--- src/rtl/lfsr4_checker_pkg.sv ---
// Shared definitions for the x^4+x^3+1 LFSR stream checker.
// Holds the checker state encoding, the feedback tap positions and the default parameters.
package lfsr4_checker_pkg;

  typedef enum logic [1:0] {
    ST_SEED   = 2'd0,
    ST_HUNT   = 2'd1,
    ST_LOCKED = 2'd2
  } chk_state_e;

  localparam int TAP_HI = 3;
  localparam int TAP_LO = 2;

  localparam int DEF_LOCK_THRESH = 8;
  localparam int DEF_LOSS_THRESH = 3;
  localparam int DEF_CNT_W       = 8;

endpackage

--- src/rtl/lfsr4_sat_counter.sv ---
// Saturating error counter: counts up on inc, sticks at all-ones.
// A clear in the same cycle as an increment leaves the count at one, so that error is not lost.
module lfsr4_sat_counter
  import lfsr4_checker_pkg::*;
#(
  parameter int CNT_W = DEF_CNT_W
) (
  input  logic             clk,
  input  logic             rst,
  input  logic             inc,
  input  logic             clr,
  output logic [CNT_W-1:0] count
);

  logic [CNT_W-1:0] cnt_d;
  logic [CNT_W-1:0] cnt_q;

  always_comb begin
    cnt_d = cnt_q;
    if (clr) begin
      cnt_d = inc ? CNT_W'(1) : '0;
    end else if (inc && (cnt_q != '1)) begin
      cnt_d = cnt_q + CNT_W'(1);
    end
  end

  always_ff @(posedge clk) begin
    if (rst) begin
      cnt_q <= '0;
    end else begin
      cnt_q <= cnt_d;
    end
  end

  assign count = cnt_q;

endmodule

--- config.mk ---
export PLATFORM = ihp-sg13g2
export DESIGN_NAME = lfsr4_sat_counter
export DESIGN_NICKNAME = d
export VERILOG_FILES = /design/src/rtl/lfsr4_checker_pkg.sv /design/src/rtl/lfsr4_sat_counter.sv
export SDC_FILE = /design/constraint.sdc
export NUM_CORES = 1
export LEC_CHECK = 0
export BUFFER_PORTS_ARGS = -buffer_cell sg13g2_buf_2
export CAP_MARGIN = 30
export CORE_AREA = 18 18 81 84
export DETAILED_ROUTE_END_ITERATION = 16
export DIE_AREA = 0 0 99 102
export PLACE_DENSITY = 0.46
export SYNTH_ARGS = -nofsm -noshare
export SYNTH_HDL_FRONTEND = slang
export SYNTH_SLANG_ARGS = --single-unit
--- constraint.sdc ---
create_clock -name clk -period 1.15 [get_ports clk]
set_input_delay 0.115 -clock clk [delete_from_list [all_inputs] [get_ports clk]]
set_output_delay 0.115 -clock clk [all_outputs]
set_load 0.03 [all_outputs]
; ---- Yosys cells after proc, flatten, opt, wreduce, memory -nomap -nowiden
; Cells that the tools add are included.
[totals]
regBits = 8
output_inout_bits = 8
in_bits = 4
word_cells = 8
[classes]
mux = 3
n_eq_ne = 1
addsub = 1
reduce_logical = 2
[op_table]
columns = op, count
row1 = 8-bit 2-to-1 mux, 2
row2 = 8-bit by 1-bit adder with 8-bit output (second input constant), 1
row3 = 8-bit != test (second input constant), 1
row4 = 2-bit nonzero test, 1
row5 = 1-bit logical AND, 1
row6 = 1-bit 2-to-1 mux, 1

; ---- Logic depth before layout (Yosys ltp)
; Gate-level depths: netlist of the first run.
[logic_depth]
ltp_word = 4
mapped_depth = 4
depth_no_buf = 3

; ---- Least setup slack after synthesis of the first run
; OpenSTA, ideal clock, no wires.
[synth_timing]
kind = reg2reg
from = reg cnt_q[2], in the netlist count[2]
to = reg cnt_q[6], in the netlist count[6]
path_buffers = 1
arrival_ns = 0.805
period_less_slack_ns = 0.923
path_slack_ns = 0.227
setup_ns = 0.118
t_required_ns = 1.032
stages_incl_launch_ff = 5
path_cell_list = dfrbpq_1 > and4_1 > buf_8 > nand3_1 > mux2_1
[synth_between]
elab_chain_cells = 3
elab_cells_between_ends = 6
classes_between = 1 x add/sub / 1 x eq/ne / 2 x mux / 2 x reduce/logical
[synth_rtl]
columns = element, line
row1 = start: declaration, lfsr4_sat_counter.sv:16  ; logic [CNT_W-1:0] cnt_q;
row2 = start signal: assignment, lfsr4_sat_counter.sv:31  ; cnt_q <= cnt_d;
row3 = 8-bit by 1-bit adder with 8-bit output or 8-bit != test (tied branches), "lfsr4_sat_counter.sv:23, lfsr4_sat_counter.sv:22"
row4 = 8-bit 2-to-1 mux or 1-bit logical AND (tied branches), lfsr4_sat_counter.sv:22  ; end else if (inc && (cnt_q != '1)) begin
row5 = 8-bit 2-to-1 mux or 2-bit nonzero test (tied branches), -
; Parallel ways exist; a longest one is shown, timed or not. The select of a mux whose other input is x is not followed.
; A chain may end at the register's enable or synchronous reset.

; ---- Worst setup path in the final report of the first run
[layout_timing]
from = reg cnt_q[1], in the netlist count[1]
to = reg cnt_q[6], in the netlist count[6]
; Same word-level chain as after synthesis.

==> load_flow_metrics.sql, run 1 <==
INSERT INTO impl_metrics (metric_group, metric, value, unit) VALUES
('floorplanning', 'floorplan.die.height', '102', 'um'),
('global_routing', 'vias_in_the_first_global_route', '424', ''),
('drt', 'ant_nets', '0', ''),
('floorplanning', 'well_tap_count', '0', ''),
('global_routing', 'number_of_antenna_violations_at_the_first_check_in_global_routing', '0', ''),
('sta', 'fin_skew', '1.01', 'ps'),
('synthesis', 'synth.lib_cells_used.distinct', '20', ''),
('drt', 'vias_per_cell', '5.66', ''),
('layout', 'num-nets-final', '74', ''),
('layout', 'drive_gt1_frac', '0.235', ''),
('pwr', 'power.combinational.fraction', '0.043', ''),
('sta', 'number_of_pins_with_negative_max_slew_slack_in_the_final_report', '0', ''),
('synthesis', 'postSynthRegisterBits', '8', ''),
('global_routing', 'remaining_overflow_grt', '0', ''),
('synthesis', 'synthTopCellsByArea', 'sg13g2_dfrbpq_1 (49%), sg13g2_a21oi_1 (11%), sg13g2_nor3_1 (5.7%)', ''),
('place', 'routabilityCongestion', '0.478', ''),
('synthesis', 'post_synth.cell_area_avg', '16.3', 'um^2'),
('synthesis', 'seq_area_frac_synth', '0.492', ''),
('sta', 'worst-slew-pin-transition', '168', 'ps'),
('cts', 'ctsResizeCount', '0', ''),
('cts', 'cts-root-buf', 'sg13g2_buf_2', ''),
('pwr', 'power.internal', '438', 'uW'),
('layout', 'area_growth_syn_to_layout', '18.5', '%'),
('layout', 'antenna_cells', '0', ''),
('floorplanning', 'fp.dieArea', '0.0101', 'mm^2'),
('cts', 'clock_tree.buffer_depth', '2', ''),
('pwr', 'ir_drop', '1.22', 'mV'),
('outcome', 'outcome', 'completed', ''),
('cts', 'post_cts_hold_buffer_count', '0', ''),
('synthesis', 'synth.largest_area_cell', 'sg13g2_dfrbpq_1', ''),
('pwr', 'sequential_power_share', '0.742', ''),
('synthesis', 'yosys_warnings', '1', ''),
('drt', 'routed-via-count', '385', ''),
('critical_path', 'timing.critical_path.from_type', 'register', ''),
('sta', 'report.final.setup_viol', '0', ''),
('sta', 'finalWorstPathRequiredPeriod', '851', 'ps'),
('sta', 'layout_worst_path_cycle_share', '0.740', ''),
('floorplanning', 'core-area', '0.00401', 'mm^2'),
('drt', 'wl_metal4', '0', 'um'),
('pwr', 'switching_share', '0.148', ''),
('drt', 'drt_wl_total', '1.43', 'mm'),
('sta', 'drv_fanout', '0', ''),
('pwr', 'net-switching-power', '75.8', 'uW'),
('critical_path', 'worst-path-max-fanout', '6', ''),
('drt', 'detail_route.first_pass.iterations', '4', ''),
('layout', 'final_common_cell', 'sg13g2_buf_2', ''),
('min_path', 'worstHoldPathType', 'primary input to register', ''),
('flow_run', 'max-cap-violations', '0', ''),
('layout', 'commonest_cells_after_routing_fill_and_taps_aside', 'sg13g2_buf_2 (14), sg13g2_a21oi_1 (10), sg13g2_dfrbpq_1 (8), sg13g2_tiehi (8), sg13g2_nor3_1 (5)', ''),
('pwr', 'power_density', '544', 'mW/mm^2'),
('global_routing', 'grt_pass1_wl', '2.37', 'mm'),
('critical_path', 'worst_setup_path_end_kind', 'register', ''),
('cts', 'ctsHtreeMaxLevel', '1', ''),
('floorplanning', 'num_io_pins', '12', ''),
('critical_path', 'worst-endpoint-required', '1190', 'ps'),
('synthesis', 'post_synthesis_cell_area', '797', 'um^2'),
('sta', 'postLayoutSetupSlackWorst', '299', 'ps'),
('drt', 'initialDrtViolationCount', '20', ''),
('global_routing', 'grt_util_all_layers', '0.0225', ''),
('cts', 'tritoncts_clock_tree', 'done', ''),
('critical_path', 'worst-endpoint-arrival', '890', 'ps'),
('critical_path', 'timing.setup.critical_path_class', 'register to register', ''),
('place', 'hpwlAfterDp', '1.11', 'mm'),
('cts', 'postCtsSetupBuffers', '0', ''),
('floorplanning', 'start_util', '0.199', ''),
('cts', 'clk_transition_reported_paths', '50', 'ps'),
('synthesis', 'synthCells', '49', ''),
('sta', 'fin_tns_setup', '0', 'ps'),
('drt', 'post_drt_wl_per_cell', '21.1', 'um'),
('sta', 'slew-limit-headroom', '0.933', ''),
('drt', 'metal2_length', '710', 'um');
[power by group through the flow]
stage	Combinational, uW	Clock [uW]	Sequential, uW
floorplan	9.79	0	389
detailed placement	22.0	0	386
global placement	21.8	0	386
CTS	22.0	114	381
finish	22.0	111	381
global route	25.3	128	380
[synth_stat cells (all sizes together)]
cell type	instances
inv	2
a21oi	10
buf	2
nand4	3
nor3	5
dfrbpq	8
nand2	2
and2	3
o21ai	2
nor2b	2
nand3	2
mux2	1
nor2	1
and4	2
tiehi	1
and3	2
or2	1
[final timing paths]
kind / start / end / slack (ps) / depth (start not counted)
min reg2reg: count[7] / count[7] / 340 / 2
min: rst / count[0] / 150 / 4
max reg2reg: count[1] / count[6] / 300 / 3
max: count[1] / count[6] / 300 / 3
[critical path: stages (launching register included)]
cell and delay [ps]:
sg13g2_dfrbpq_1 240, sg13g2_and4_1 240, sg13g2_nand3_1 120, sg13g2_mux2_1 150
[cells by family (layout without fill, tap and decap cells)]
group	after synthesis	after routing	share of synthesized area
other	1	8	0.00911
muxes	1	1	0.0228
AOI/OAI and AO/OA	12	12	0.137
DFF	8	8	0.492
buffers and inverters	4	16	0.0524
and+or+nand+nor	23	23	0.287
[metal layers]
layer / vias to the layer above / GRT usage
Metal1: 212 / -
Metal2: 173 / 0.0475
Metal3: 0 / 0.0427
Metal4: 0 / 0
Metal5: - / 0
[cell type report]
type	instances	area, um^2
Timing Repair Buffer	11	99.8
Clock buffer	3	27.2
Tie cell	8	58.1
Multi-Input combinational cell	36	356
Fill cell	296	3070
Inverter	2	10.9
Sequential cell	8	392
[stage by stage]
stage	hold slack, ps	cells	total power [uW]	cell area (um^2)	utilization
after global placement	312	65	408	916	0.229
after global routing	165	68	534	943	0.235
after detailed placement	314	65	408	916	0.229
after CTS	152	68	516	943	0.235
after floorplan	227	56	399	847	-
final	154	68	514	943	0.235
(Power assumes the default switching activity.)
==> run 2, diff against run 1 <==
clock period = 0.9 ns   (was 1.15 ns; I/O delays follow)
==> load_flow_metrics.sql, run 2 (synthesized netlist as in run 1, its figures left out) <==
INSERT INTO impl_metrics (metric_group, metric, value, unit) VALUES
('sta', 'maxClockFrequency', '1210', 'MHz'),
('drt', 'metal3RoutedLength', '706', 'um'),
('layout', 'final_common_cell', 'sg13g2_buf_2', ''),
('global_routing', 'number_of_antenna_violations_at_the_first_check_in_global_routing', '0', ''),
('floorplanning', 'start_util', '0.199', ''),
('drt', 'routed-via-count', '394', ''),
('cts', 'cts-root-buf', 'sg13g2_buf_2', ''),
('critical_path', 'timing.critical_path.slowest_cell_delay', '230', 'ps'),
('drt', 'vias_per_cell', '5.55', ''),
('cts', 'ctsHtreeMaxLevel', '1', ''),
('outcome', 'outcome', 'completed', ''),
('floorplanning', 'core-area', '0.00401', 'mm^2'),
('floorplanning', 'num_io_pins', '12', ''),
('layout', 'area_growth_syn_to_layout', '22.1', '%'),
('sta', 'report.final.setup_viol', '0', ''),
('drt', 'initialDrtViolationCount', '23', ''),
('critical_path', 'critical_path.slowest_cell', 'sg13g2_dfrbpq_2', ''),
('drt', 'detail_route.first_pass.iterations', '3', ''),
('sta', 'postLayoutSetupSlackWorst', '74.9', 'ps'),
('cts', 'post_cts_hold_buffer_count', '0', ''),
('layout', 'commonest_cells_after_routing_fill_and_taps_aside', 'sg13g2_buf_2 (14), sg13g2_a21oi_1 (10), sg13g2_tiehi (8)', ''),
('place', 'routabilityCongestion', '0.471', ''),
('global_routing', 'grt_pass1_wl', '2.62', 'mm'),
('pwr', 'power.leakage', '0.191', 'uW'),
('min_path', 'worstHoldPathType', 'primary input to register', ''),
('layout', 'postLayoutCoreUtil', '0.243', ''),
('global_routing', 'remaining_overflow_grt', '0', ''),
('place', 'buffer_ports.inserted', '11', ''),
('critical_path', 'crit_path_end', 'count[6]', ''),
('critical_path', 'timing.critical_path.from_type', 'register', ''),
('cts', 'cts.sinks', '8', ''),
('layout', 'final-instance-count-excl-fill', '71', ''),
('cts', 'clk_latency', '150', 'ps'),
('sta', 'timing.final.hold_violations', '0', ''),
('sta', 'grt_setup_unrepaired', 'no', ''),
('place', 'hpwlAfterDp', '1.23', 'mm'),
('critical_path', 'cp-startpoint', 'count[2]', ''),
('global_routing', 'vias_in_the_first_global_route', '429', ''),
('sta', 'fin_tns_setup', '0', 'ps'),
('layout', 'antenna_cells', '0', ''),
('flow_run', 'max-cap-violations', '0', ''),
('floorplanning', 'die_w', '99', 'um'),
('layout', 'largest_register_ffs', '8', ''),
('floorplanning', 'floorplan.die.height', '102', 'um'),
('cts', 'clk_transition_reported_paths', '60', 'ps'),
('critical_path', 'rrSetupSlack', '70', 'ps'),
('critical_path', 'worst-path-max-fanout', '6', ''),
('drt', 'metal2_length', '857', 'um'),
('place', 'dpl_worst_slack', '89.6', 'ps'),
('critical_path', 'critical_path.reg2reg.endpoint', 'count[6]', ''),
('floorplanning', 'well_tap_count', '0', ''),
('floorplanning', 'fp.dieArea', '0.0101', 'mm^2'),
('drt', 'post_drt_wl_per_cell', '22.0', 'um'),
('cts', 'tritoncts_clock_tree', 'done', ''),
('sta', 'finalWorstPathRequiredPeriod', '825', 'ps'),
('floorplanning', 'core.rowCount', '17', ''),
('sta', 'number_of_pins_with_negative_max_slew_slack_in_the_final_report', '0', ''),
('cts', 'clock_tree.buffer_depth', '2', ''),
('drt', 'drc', '0', ''),
('sta', 'layout_worst_path_cycle_share', '0.917', ''),
('layout', 'drive_gt1_frac', '0.282', ''),
('critical_path', 'worst-endpoint-required', '940', 'ps'),
('global_routing', 'grt_start_max_net_pins', '7', ''),
('place', 'place_inst', '67', ''),
('critical_path', 'worst-endpoint-arrival', '860', 'ps'),
('cts', 'numCtsBuffers', '3', ''),
('layout', 'num-nets-final', '76', ''),
('pwr', 'power_density', '695', 'mW/mm^2'),
('drt', 'ant_nets', '0', ''),
('drt', 'wl_metal4', '0', 'um'),
('global_routing', 'grt_util_all_layers', '0.0248', ''),
('sta', 'drv_fanout', '0', ''),
('sta', 'slew-limit-headroom', '0.926', ''),
('critical_path', 'critical_path.cell_chain', 'and4_2 > nand3_1 > mux2_1', ''),
('critical_path', 'worst_setup_path_end_kind', 'register', ''),
('sta', 'fin_skew', '5.80', 'ps'),
('critical_path', 'r2r-start', 'count[2]', ''),
('pwr', 'ir_drop', '5.84', 'mV'),
('sta', 'worst-slew-pin-transition', '185', 'ps'),
('critical_path', 'worst-r2r-cell-count', '3', ''),
('critical_path', 'timing.setup.critical_path_class', 'register to register', ''),
('drt', 'drt_wl_total', '1.56', 'mm'),
('cts', 'postCtsSetupBuffers', '0', ''),
('cts', 'ctsResizeCount', '0', '');
==> run 2: cell count changes in the layout (fill, tap and decap cells not counted) <==
cell             change
sg13g2_dfrbpq_1      -3
sg13g2_and4_1        -1
sg13g2_buf_1         +3
sg13g2_dfrbpq_2      +3
sg13g2_and4_2        +1
==> run 2: cell type report <==
class / count / area [um^2]
Inverter: 2 / 10.9
Multi-Input combinational cell: 36 / 357
Sequential cell: 8 / 397
Fill cell: 294 / 3040
Timing Repair Buffer: 13 / 114
Tie cell: 8 / 58.1
Clock buffer: 4 / 34.5
==> run 2: critical path, delay by kind of cell, from the launching register on <==
kind             cells  cell delay (ps)
and+or+nand+nor      2              340
DFF                  1              230
muxes                1              140
==> run 2: stage by stage <==
step	total power (uW)	hold slack, ps	instance area (um^2)
floorplan	511	202	853
global placement	524	283	936
detailed placement	524	286	936
CTS	685	116	971
global route	699	136	973
finish	676	127	973
==> run 2: layer usage <==
metal | vias up | GRT usage | share of wire
Metal1 | 218 | - | -
Metal4 | 0 | 0 | 0
Metal5 | - | 0 | 0
Metal3 | 0 | 0.0412 | 0.45
Metal2 | 176 | 0.0597 | 0.55
==> run 2: worst min path at each step <==
| stage | startpoint | end | slack (ps) | cells past startpoint |
|---|---|---|---|---|
| after global placement | rst | count[0] | 280 | 4 |
| after global routing | rst | count[0] | 140 | 4 |
| after CTS | rst | count[0] | 120 | 4 |
| final | rst | count[0] | 130 | 4 |
| after detailed placement | rst | count[0] | 290 | 4 |
| after floorplan | rst | count[0] | 200 | 3 |
==> run 2: where the power goes <==
| group | switching [uW] | internal, uW | total [uW] |
|---|---|---|---|
| registers | 3.73 | 484 | 488 |
| logic | 18.4 | 9.92 | 28.4 |
| clock network | 81.3 | 78.4 | 160 |
